==> src/rtl/store_buffer_if.sv <==
// rtl/store_buffer_if.sv - handshake/bus bundle between execute, store_buffer and the bus module
//
// Parameters: ADDR_W, DATA_W (multiple of 8), DEPTH (power of two, >= 2)
// Signal groups:
//   st_*     : store acceptance from execute (st_valid/st_ready handshake)
//   bus_*    : head store presented to the bus module (bus_req/bus_done handshake)
//   ld_addr  : load address for forwarding lookup; fwd_hit/fwd_data result
//   busy/full/count : occupancy status to issue logic
// Modports: slave = store_buffer side, master = execute/bus/issue side.
interface store_buffer_if #(
    parameter int ADDR_W = 32,
    parameter int DATA_W = 32,
    parameter int DEPTH  = 4
) ();
    localparam int MASK_W = DATA_W / 8;
    localparam int CNT_W  = $clog2(DEPTH) + 1;

    logic              st_valid;
    logic              st_ready;
    logic [ADDR_W-1:0] st_addr;
    logic [DATA_W-1:0] st_data;
    logic [MASK_W-1:0] st_mask;

    logic              bus_req;
    logic [ADDR_W-1:0] bus_addr;
    logic [DATA_W-1:0] bus_data;
    logic [MASK_W-1:0] bus_mask;
    logic              bus_done;

    logic [ADDR_W-1:0] ld_addr;
    logic              fwd_hit;
    logic [DATA_W-1:0] fwd_data;

    logic              busy;
    logic              full;
    logic [CNT_W-1:0]  count;

    modport slave (
        input  st_valid, st_addr, st_data, st_mask, bus_done, ld_addr,
        output st_ready, bus_req, bus_addr, bus_data, bus_mask,
               fwd_hit, fwd_data, busy, full, count
    );

    modport master (
        output st_valid, st_addr, st_data, st_mask, bus_done, ld_addr,
        input  st_ready, bus_req, bus_addr, bus_data, bus_mask,
               fwd_hit, fwd_data, busy, full, count
    );
endinterface

==> src/rtl/store_buffer.sv <==
// rtl/store_buffer.sv - in-order DEPTH-entry store queue draining to the bus module
//
// Ports:
//   clk  : clock, all state changes on rising edge
//   rst  : synchronous active-high reset; discards all entries, drops bus_req
//   sbus : store_buffer_if.slave (store push, bus drain, load forwarding, status)
// Optional feature macro: STORE_FWD_EN
//   defined   -> fwd_hit/fwd_data compare ld_addr against occupied entries,
//                youngest match wins
//   undefined -> fwd_hit/fwd_data tied to 0, no compare logic
module store_buffer #(
    parameter int ADDR_W = 32,
    parameter int DATA_W = 32,
    parameter int DEPTH  = 4
) (
    input  logic          clk,
    input  logic          rst,
    store_buffer_if.slave sbus
);
    localparam int PTR_W  = $clog2(DEPTH);
    localparam int CNT_W  = PTR_W + 1;
    localparam int MASK_W = DATA_W / 8;

    typedef enum logic {
        S_IDLE = 1'b0,
        S_REQ  = 1'b1
    } state_t;

    state_t            state_q;
    state_t            state_d;
    logic [PTR_W-1:0]  wr_ptr_q;
    logic [PTR_W-1:0]  rd_ptr_q;
    logic [CNT_W-1:0]  count_q;

    logic [ADDR_W-1:0] addr_mem [DEPTH];
    logic [DATA_W-1:0] data_mem [DEPTH];
    logic [MASK_W-1:0] mask_mem [DEPTH];

    logic full_w;
    logic push;
    logic pop;

    // st_ready is a function of the registered count only, so a pop in the
    // same cycle never opens a slot for a push on a full buffer.
    assign full_w = (count_q == CNT_W'(DEPTH));
    assign push   = sbus.st_valid && !full_w;
    assign pop    = (state_q == S_REQ) && sbus.bus_done;

    // ---------------- drain FSM: state register ----------------
    always_ff @(posedge clk) begin
        if (rst) begin
            state_q <= S_IDLE;
        end else begin
            state_q <= state_d;
        end
    end

    // ---------------- drain FSM: next state ----------------
    always_comb begin
        state_d = state_q;
        unique case (state_q)
            S_IDLE: if (count_q != '0)   state_d = S_REQ;
            S_REQ:  if (sbus.bus_done)   state_d = S_IDLE;
            default:                     state_d = S_IDLE;
        endcase
    end

    // ---------------- drain FSM: outputs ----------------
    logic bus_req_w;
    always_comb begin
        bus_req_w = 1'b0;
        unique case (state_q)
            S_IDLE:  bus_req_w = 1'b0;
            S_REQ:   bus_req_w = 1'b1;
            default: bus_req_w = 1'b0;
        endcase
    end

    // ---------------- pointers and occupancy ----------------
    always_ff @(posedge clk) begin
        if (rst) begin
            wr_ptr_q <= '0;
            rd_ptr_q <= '0;
            count_q  <= '0;
        end else begin
            if (push) wr_ptr_q <= wr_ptr_q + PTR_W'(1);
            if (pop)  rd_ptr_q <= rd_ptr_q + PTR_W'(1);
            unique case ({push, pop})
                2'b10:   count_q <= count_q + CNT_W'(1);
                2'b01:   count_q <= count_q - CNT_W'(1);
                default: count_q <= count_q;
            endcase
        end
    end

    // Entry storage carries no reset; occupancy alone defines validity.
    always_ff @(posedge clk) begin
        if (!rst && push) begin
            addr_mem[wr_ptr_q] <= sbus.st_addr;
            data_mem[wr_ptr_q] <= sbus.st_data;
            mask_mem[wr_ptr_q] <= sbus.st_mask;
        end
    end

    assign sbus.st_ready = !full_w;
    assign sbus.bus_req  = bus_req_w;
    assign sbus.bus_addr = addr_mem[rd_ptr_q];
    assign sbus.bus_data = data_mem[rd_ptr_q];
    assign sbus.bus_mask = mask_mem[rd_ptr_q];
    assign sbus.busy     = (count_q != '0);
    assign sbus.full     = full_w;
    assign sbus.count    = count_q;

`ifdef STORE_FWD_EN
    // Walk oldest to youngest so a later match overwrites an earlier one.
    logic              fwd_hit_w;
    logic [DATA_W-1:0] fwd_data_w;
    always_comb begin
        logic [PTR_W-1:0] idx;
        fwd_hit_w  = 1'b0;
        fwd_data_w = '0;
        idx        = '0;
        for (int i = 0; i < DEPTH; i++) begin
            idx = rd_ptr_q + PTR_W'(i);
            if ((CNT_W'(i) < count_q) && (addr_mem[idx] == sbus.ld_addr)) begin
                fwd_hit_w  = 1'b1;
                fwd_data_w = data_mem[idx];
            end
        end
    end
    assign sbus.fwd_hit  = fwd_hit_w;
    assign sbus.fwd_data = fwd_data_w;
`else
    logic unused_ld_addr;
    assign unused_ld_addr = ^sbus.ld_addr;
    assign sbus.fwd_hit   = 1'b0;
    assign sbus.fwd_data  = '0;
`endif
endmodule

==> src/flat_wrapper.sv <==
// flat-port wrapper written by rule: the top's interface ports become plain ports
module store_buffer_flat 
#(
    parameter int ADDR_W = 32,
    parameter int DATA_W = 32,
    parameter int DEPTH  = 4
)
  (clk, rst, sbus_st_valid, sbus_st_addr, sbus_st_data, sbus_st_mask, sbus_bus_done, sbus_ld_addr, sbus_st_ready, sbus_bus_req, sbus_bus_addr, sbus_bus_data, sbus_bus_mask, sbus_fwd_hit, sbus_fwd_data, sbus_busy, sbus_full, sbus_count);
  store_buffer_if #(.ADDR_W(ADDR_W), .DATA_W(DATA_W), .DEPTH(DEPTH)) sbus_i ();
  input  logic clk;
  input  logic rst;
  input wire logic [$bits(sbus_i.st_valid)-1:0] sbus_st_valid;
  input wire logic [$bits(sbus_i.st_addr)-1:0] sbus_st_addr;
  input wire logic [$bits(sbus_i.st_data)-1:0] sbus_st_data;
  input wire logic [$bits(sbus_i.st_mask)-1:0] sbus_st_mask;
  input wire logic [$bits(sbus_i.bus_done)-1:0] sbus_bus_done;
  input wire logic [$bits(sbus_i.ld_addr)-1:0] sbus_ld_addr;
  output wire logic [$bits(sbus_i.st_ready)-1:0] sbus_st_ready;
  output wire logic [$bits(sbus_i.bus_req)-1:0] sbus_bus_req;
  output wire logic [$bits(sbus_i.bus_addr)-1:0] sbus_bus_addr;
  output wire logic [$bits(sbus_i.bus_data)-1:0] sbus_bus_data;
  output wire logic [$bits(sbus_i.bus_mask)-1:0] sbus_bus_mask;
  output wire logic [$bits(sbus_i.fwd_hit)-1:0] sbus_fwd_hit;
  output wire logic [$bits(sbus_i.fwd_data)-1:0] sbus_fwd_data;
  output wire logic [$bits(sbus_i.busy)-1:0] sbus_busy;
  output wire logic [$bits(sbus_i.full)-1:0] sbus_full;
  output wire logic [$bits(sbus_i.count)-1:0] sbus_count;
  assign sbus_i.st_valid = sbus_st_valid;
  assign sbus_i.st_addr = sbus_st_addr;
  assign sbus_i.st_data = sbus_st_data;
  assign sbus_i.st_mask = sbus_st_mask;
  assign sbus_i.bus_done = sbus_bus_done;
  assign sbus_i.ld_addr = sbus_ld_addr;
  assign sbus_st_ready = sbus_i.st_ready;
  assign sbus_bus_req = sbus_i.bus_req;
  assign sbus_bus_addr = sbus_i.bus_addr;
  assign sbus_bus_data = sbus_i.bus_data;
  assign sbus_bus_mask = sbus_i.bus_mask;
  assign sbus_fwd_hit = sbus_i.fwd_hit;
  assign sbus_fwd_data = sbus_i.fwd_data;
  assign sbus_busy = sbus_i.busy;
  assign sbus_full = sbus_i.full;
  assign sbus_count = sbus_i.count;
  store_buffer #(.ADDR_W(ADDR_W), .DATA_W(DATA_W), .DEPTH(DEPTH)) u_core (.clk(clk), .rst(rst), .sbus(sbus_i));
endmodule
==> config.mk <==
export PLATFORM = asap7
export DESIGN_NAME = store_buffer_flat
export DESIGN_NICKNAME = d
export VERILOG_FILES = /design/src/rtl/store_buffer_if.sv /design/src/rtl/store_buffer.sv /design/src/flat_wrapper.sv
export SDC_FILE = /design/constraint.sdc
export NUM_CORES = 1
export LEC_CHECK = 0
export BUFFER_PORTS_ARGS = -buffer_cell BUFx2_ASAP7_75t_R
export CAP_MARGIN = 10
export CELL_PAD_IN_SITES_DETAIL_PLACEMENT = 1
export CELL_PAD_IN_SITES_GLOBAL_PLACEMENT = 1
export CORE_ASPECT_RATIO = 0.6
export CORE_MARGIN = 1.5
export CORE_UTILIZATION = 50
export CORNER = BC
export CTS_BUF_LIST = BUFx8_ASAP7_75t_R
export CTS_CLUSTER_SIZE = 28
export DETAILED_ROUTE_END_ITERATION = 8
export PLACE_DENSITY_LB_ADDON = 0.1
export RECOVER_POWER = 25
export SYNTH_ARGS = -nofsm -noshare
export SYNTH_HDL_FRONTEND = slang
export SYNTH_SLANG_ARGS = --single-unit
==> constraint.sdc <==
# times in ps, capacitances in fF
create_clock -name clk -period 530 [get_ports clk]
set_clock_uncertainty 10 [all_clocks]
set_input_delay 53 -clock clk [delete_from_list [all_inputs] [get_ports clk]]
set_output_delay 53 -clock clk [all_outputs]
set_load 5 [all_outputs]
# Word level (Yosys, flattened, before mapping)
# Memory sizes are Yosys's and may differ from the RTL's. A register that Yosys moved wholly into a read port is not among the register bits.
# Index checks and enable logic that the tools add are counted.
# totals
ff_bits,8
out_inout_bits,108
ram_bits,272
word_cells,35
mem_count,3
# mem_list
name,depth,width,rd,rd_clocked_by_memory_dff,wr,line_no,source
u_core.addr_mem,4,32,1,1,1,store_buffer.sv:35,logic [ADDR_W-1:0] addr_mem [DEPTH];
u_core.data_mem,4,32,1,1,1,store_buffer.sv:36,logic [DATA_W-1:0] data_mem [DEPTH];
u_core.mask_mem,4,4,1,1,1,store_buffer.sv:37,logic [MASK_W-1:0] mask_mem [DEPTH];
# classes
add_sub_neg,4
n_reduce_logical,7
n_bitwise,1
muxes,13
n_eq_ne,3
# ops
op,count
2-to-1 mux 2 bit,6
case mux 3 bit (2 select lines),1
"adder 2 x 1 -> 2 bit, second input constant",2
2-to-1 mux 1 bit,4
case mux 1 bit (2 select lines),2
"adder 3 x 1 -> 3 bit, second input constant",1
"== test 3 bit, second input constant",1
logical AND 1 bit,3
nonzero test 3 bit,1
"subtractor 3 x 1 -> 3 bit, second input constant",1
"== test 2 x 1 -> 1 bit, second input constant",1
"== test 2 bit, second input constant",1
zero test 1 bit,2
nonzero test 2 bit,1
NOT 1 bit,1

# Logic depth before layout (Yosys ltp)
# Gate-level depths: netlist (run 1).
# logic_depth
ltp_word,6
mapped_depth,8
mapped_depth_nobuf,4

# Worst setup path before layout (run 1)
# Ideal clock, no wire load.
# synth_path
kind,reg2out
startpoint,reg (tool-made name)
endpoint,out sbus_bus_addr[0]
n_path_buf,3
t_arrival_ps,162.1
t_required_ps,467.0
stages_incl_launch_ff,7
slack_ps,304.9
cell_sequence,DFFHQNx1 > BUFx2 > BUFx2 > BUFx2 > NOR2x1 > AO21x1 > AO21x1
# synth_rtl
item,line_no,source
to (decl),flat_wrapper.sv:20,output wire logic [$bits(sbus_i.bus_addr)-1:0] sbus_bus_addr;

# Final worst setup path (run 1)
# layout_path
startpoint,reg u_core.wr_ptr_q[1]
endpoint,mem u_core.addr_mem[1][8]
# layout_rtl
item,line_no,source
from (decl),store_buffer.sv:31,logic [PTR_W-1:0] wr_ptr_q;
from (signal assigned),store_buffer.sv:86,if (push) wr_ptr_q <= wr_ptr_q + PTR_W'(1);
to (decl),store_buffer.sv:35,
# No word-level cell before the write port.

==> results of run 1 <==
## final cells by class
class	instances	area, sq um	share of cell area
multi-input cells	925	87.9	0.421
flip-flops and latches	282	82.3	0.395
repair buffers	163	12.6	0.0603
inverters	285	12.5	0.0599
clock buffers	41	7.17	0.0344
well taps	141	4.11	0.0197
tie cells	33	1.44	0.00692
clock inverters	12	0.612	0.00294
## through the flow
stage                     instance area, sq um  worst slack (ps)  hold slack (ps)  total power, W
final                                      209               105             7.49         0.00283
after global placement                     201               203             34.6         0.00219
after CTS                                  209               138             4.53         0.00284
after global routing                       209              93.2             4.13         0.00291
after floorplan                            200               305             33.6         0.00207
after detailed placement                   201               200             34.6         0.00220
## how the worst max path moves through the flow
| stage | startpoint | endpoint | slack (ps) | depth (start not counted) |
|---|---|---|---|---|
| after CTS | flip-flop | sbus_bus_addr[11] | 138 | 4 |
| after global routing | u_core.wr_ptr_q[1]$_SDFFE_PP0P_ | u_core.addr_mem[1][8]$_DFFE_PP_ | 93 | 3 |
| after global placement | u_core.wr_ptr_q[1]$_SDFFE_PP0P_ | u_core.addr_mem[2][2]$_DFFE_PP_ | 203 | 3 |
| after detailed placement | u_core.wr_ptr_q[1]$_SDFFE_PP0P_ | u_core.data_mem[2][27]$_DFFE_PP_ | 200 | 3 |
| final | u_core.wr_ptr_q[1]$_SDFFE_PP0P_ | u_core.addr_mem[1][8]$_DFFE_PP_ | 105 | 3 |
| after floorplan | flip-flop | sbus_bus_addr[0] | 305 | 6 |
## kinds of logic (layout without fill, tap and decap cells)
family          Yosys count  count (layout)
buf+inv                 485             501
xor+xnor                  2               2
flops                   282             282
simple gates            434             434
compound gates          489             489
other cells               1              33
## placed cells by master, fill, tap and decap left out
cell | synthesis | layout
DFFHQNx3 | 0 | 2
DFFHQNx2 | 0 | 2
INVx2 | 1 | 4
AO21x1 | 400 | 400
NAND2x2 | 1 | 1
NOR2x1 | 69 | 70
BUFx3 | 9 | 8
INVx1 | 284 | 292
BUFx8 | 0 | 41
XNOR2x2 | 1 | 1
TIELOx1 | 1 | 33
NAND2x1 | 71 | 71
XOR2x2 | 1 | 1
AND2x2 | 3 | 3
OA211x2 | 72 | 72
AND3x1 | 4 | 4
AND4x1 | 275 | 275
BUFx6f | 13 | 8
OR5x2 | 0 | 2
AND5x1 | 1 | 1
BUFx2 | 176 | 147
INVx5 | 0 | 1
OAI21x1 | 3 | 3
DFFHQNx1 | 282 | 278
AO21x2 | 10 | 10
AOI21x1 | 1 | 1
OA21x2 | 3 | 3
OR5x1 | 4 | 2
OR3x1 | 3 | 3
NOR3x1 | 2 | 2
## critical path, stage by stage, from the launching register on
cell      delay (ps)
DFFHQNx3          49
INVx2             68
OR5x1            204
AO21x1            49
## registers in the layout, summed over array words and instances, names as in the netlist, named ones only
name and count:
u_core.mask_mem 16, u_core.state_q 1, u_core.rd_ptr_q 2, u_core.data_mem 128
u_core.addr_mem 128, u_core.wr_ptr_q 2, u_core.sbus.count 3
## routing by layer
layer  part of all wire  wire length [um]  vias up
M1                    -                 -     5772
M7                    0                 0        -
M2                 0.41              1970     8124
M3                 0.47              2240      794
M5                0.038               181        2
M6                    0                 0        0
M4                0.084               403      197
## what timing repair did
item | 4_1_cts | 5_1_grt
hold buffers | 1 | 0
endpoints found under the hold margin | 2 | 0
setup buffers | 0 | 0
## power breakdown
| group | internal (W) | switching, W |
|---|---|---|
| registers | 0.00122 | 0.000131 |
| logic | 0.000380 | 0.000452 |
| clock network | 0.000355 | 0.000293 |
==> impl_metrics.ini, run 1 <==
[status]
status = finished, violations left
violations = capacitance limit, slew limit

[finish]
finish.net_count = 1828
diodes = 0
num-fill-cells = 2889
area_delta_synth_final_pct = 5.14
finish.utilization = 0.538
layout-drive-gt1-share = 0.176
instances_no_fill = 1882

[route]
vias_per_cell = 7.91
wirelength_um = 4800
vias = 14889
firstDrtPassIters = 4
postRouteAntennaNets = 0
drt_iter0_drc = 441
drcViolationCount = 0
wire_per_inst_um = 2.55

[synth]
synthSimpleGateAreaFrac = 0.214
ys_seq_elements = 282
synth_compound_area_frac = 0.228
synth_adder_area_share = 0
ys_top_cells_by_count = AO21x1, INVx1, DFFHQNx1
netlist_instances = 1693
yosysSeqAreaShare = 0.414
synth_warnings = 1
ys_top_cells_by_area = DFFHQNx1, AO21x1, AND4x1, BUFx2, INVx1
yosysTopAreaCell = DFFHQNx1
synth_top_area_share = 0.414
netlist_area_sq_um = 198
ys.flop_type = DFFHQNx1
synth_cell_types = 27
async_flop_share = 0
synth-xor-area-share = 0.00162
synth_comb_area_leader = compound AO/OA/AOI/OAI gates
synth.most_common_cell = AO21x1
syn_avg_cell_area_sq_um = 0.117

[setup_path]
worstSetupPathType = flip-flop to flip-flop
crit_required_ps = 577
cp-start-kind = flip-flop
rr_endpoint = u_core.addr_mem[1][8]$_DFFE_PP_
rr_startpoint = u_core.wr_ptr_q[1]$_SDFFE_PP0P_
crit_fanout = 71
r2r_slack_ps = 105
reg2reg_depth = 3
cp-end-kind = flip-flop
worst-endpoint-arrival_ps = 471

[min_path]
hold_depth = 3
whs_endpoint = u_core.sbus.count[1]$_SDFFE_PP0P_
hp-class = input pin to flip-flop
min_from = rst

[floorplanning]
die_width_um = 28.7
io_pins = 212
core_sq_um = 388
fp.dieArea_sq_um = 529
start_util = 0.512
die_y_um = 18.4
rows = 56

[clock_network]
clkTransAtPathRegs_ps = 13
clk_latency_ps = 61
cts_root_buffer = BUFx8
cts_max_path_buffers = 3
cts_buffers = 34
cts.htree.levels = 2
tritoncts = done
cts.repair.resized = 0
cts.sink_count = 282

[place]
hpwl_um = 2600
routabilityCongestion = 0.531
dp.cells = 1828
port_buffers = 146

[sta]
drv_slew = 201
max_slew_margin = -0.333
setup_violations = 0
tns_ps = 0
post-route-period-util = 0.801
hold_viol = 0
worstMarginPinSlew_ps = 427
max_freq_mhz = 2360
rsz0062_at_grt = false
fin_crit_ps = 425

[grt]
grt.m4_usage = 0.0262
grt_use_m2 = 0.255
grt_pass1_wl_um = 7430
top_usage_layer = M2
grt_max_degree = 140
grt.total_usage = 0.106
grt_overflow_total = 0
grtUsagem3 = 0.210
grt_pass1_vias = 14246

[pwr]
ir_worst_vdd_uv = 3140
power_leakage_nw = 121
p_per_area_mw_per_mm2 = 13600

[run]
max-cap-violations = 3
Note: power is estimated with default switching activity, not from simulation.
==> run 2: changes to the inputs <==
Settings changed: CORE_UTILIZATION 50 to 42.
Clock period 530 ps to 350 ps, I/O delays scaled along.
==> run 2 against run 1 <==
The run ends with capacitance limit unresolved. Largest power group unchanged. Die area is 16% higher. Global-route usage is 0.66 points lower. Count of clock-buffer cells in the layout is 5 higher.
==> impl_metrics.ini, run 2 (same netlist as run 1, synthesis figures left out) <==
[setup_path]
cp-end-kind = output port
crit_required_ps = 305
slowest_stage = DFFHQNx3
worst-endpoint-arrival_ps = 276
crit_fanout = 44
worstSetupPathType = flip-flop to output port
crit_chain = BUFx6f > OA211x2 > AO21x1 > BUFx2
r2r_slack_ps = 30
cp_slowest_stage_delay_ps = 79
cp.buffers_inverters = 2
cp-start-kind = flip-flop
cp_top_family = flip-flops

[clock_network]
hold_buffers = 147
cts.sink_count = 282
clkTransAtPathRegs_ps = 13
cts_max_path_buffers = 3
clk_latency_ps = 62
tritoncts = done
cts.htree.levels = 2
post-cts-setup-buffers = 0
cts_buffers = 34
cts.repair.resized = 0
cts_root_buffer = BUFx8

[grt]
grt.total_usage = 0.0993
grt_max_degree = 138
grt_overflow_total = 0
grt.m4_usage = 0.0220
grt_pass1_wl_um = 7970
grt_use_m2 = 0.237
grtUsagem3 = 0.201
top_usage_layer = M2
grt_pass1_vias = 15071

[route]
drt_iter0_drc = 428
wirelength_um = 5150
drcViolationCount = 0
firstDrtPassIters = 4
wire_per_inst_um = 2.49
postRouteAntennaNets = 0
vias = 15604
vias_per_cell = 7.53

[floorplanning]
die_width_um = 31.1
rows = 61
fp.dieArea_sq_um = 616
core_sq_um = 462
die_y_um = 19.8
start_util = 0.430
io_pins = 212

[finish]
layout_commonest_cell = AO21x1
finish.net_count = 1999
instances_no_fill = 2073
final_cell_mix = AO21x1, BUFx2, INVx1, DFFHQNx1, AND4x1
diodes = 0
area_delta_synth_final_pct = 12.4
top_regs = u_core.addr_mem x128, u_core.data_mem x128, u_core.mask_mem x16
layout-drive-gt1-share = 0.250

[pwr]
ir_worst_vdd_uv = 5340
power_leakage_nw = 131
p_per_area_mw_per_mm2 = 19800

[sta]
rsz0062_at_grt = false
post-route-period-util = 0.917
setup_violations = 0
hold_viol = 0
drv_slew = 0
fin_crit_ps = 321
tns_ps = 0
worstMarginPinSlew_ps = 312
max_freq_mhz = 3120
max_slew_margin = 0.0252
whs_ps = 2.82

[place]
port_buffers = 146
dp.cells = 1864
routabilityCongestion = 0.524
hpwl_um = 2850

[run]
max-cap-violations = 1

[status]
violations = capacitance limit
status = finished, violations left

[min_path]
hp-class = input pin to flip-flop
## run 2: changes by cell type in the layout (fill, tap and decap cells not counted), sizes merged
| cell | change |
|---|---|
| INV | +3 |
| BUF | +176 |
## run 2: worst paths after layout
check,end,start,depth (start not counted)
max,sbus_bus_addr[28],flip-flop,4
max reg2reg,u_core.addr_mem[1][5]$_DFFE_PP_,u_core.wr_ptr_q[0]$_SDFFE_PP0P_,4
min reg2reg,u_core.addr_mem[3][17]$_DFFE_PP_,u_core.addr_mem[3][17]$_DFFE_PP_,2
min,u_core.addr_mem[1][1]$_DFFE_PP_,sbus_st_addr[1],4
## run 2: report_power, final
part	total, W	internal [W]	switching [W]
clock	0.00106	0.000601	0.000458
sequential	0.00205	0.00185	0.000199
combinational	0.00130	0.000605	0.000696
## run 2: routing by layer
| layer | up-vias | wire length [um] |
|---|---|---|
| M1 | 6122 | - |
| M2 | 8521 | 2160 |
| M3 | 750 | 2420 |
| M4 | 211 | 372 |
| M5 | 0 | 200 |
| M6 | 0 | 0 |
| M7 | - | 0 |
## run 2: per-stage QoR
stage / total power (W) / cell area (sq um) / setup slack (ps) / util
floorplan: 0.00313 / 200 / 143 / -
global placement: 0.00334 / 204 / 89.7 / 0.441
detailed placement: 0.00335 / 204 / 87.9 / 0.441
CTS: 0.00443 / 223 / 36.9 / 0.483
global route: 0.00454 / 223 / 22.3 / 0.483
finish: 0.00441 / 223 / 29.2 / 0.483
## run 2: final cells by class
cell class	count	area [sq um]
Clock inverter	15	0.700
Inverter	285	12.5
Multi-Input combinational cell	925	87.8
Fill cell	3246	239
Clock buffer	46	8.05
Timing Repair Buffer	334	25.6
Tap cell	153	4.46
Sequential cell	282	82.3
Tie cell	33	1.44
## run 2: tightest hold or removal path, stage by stage
cell and delay [ps]:
BUFx2 11, BUFx2 15, AND4x1 13, AO21x1 12
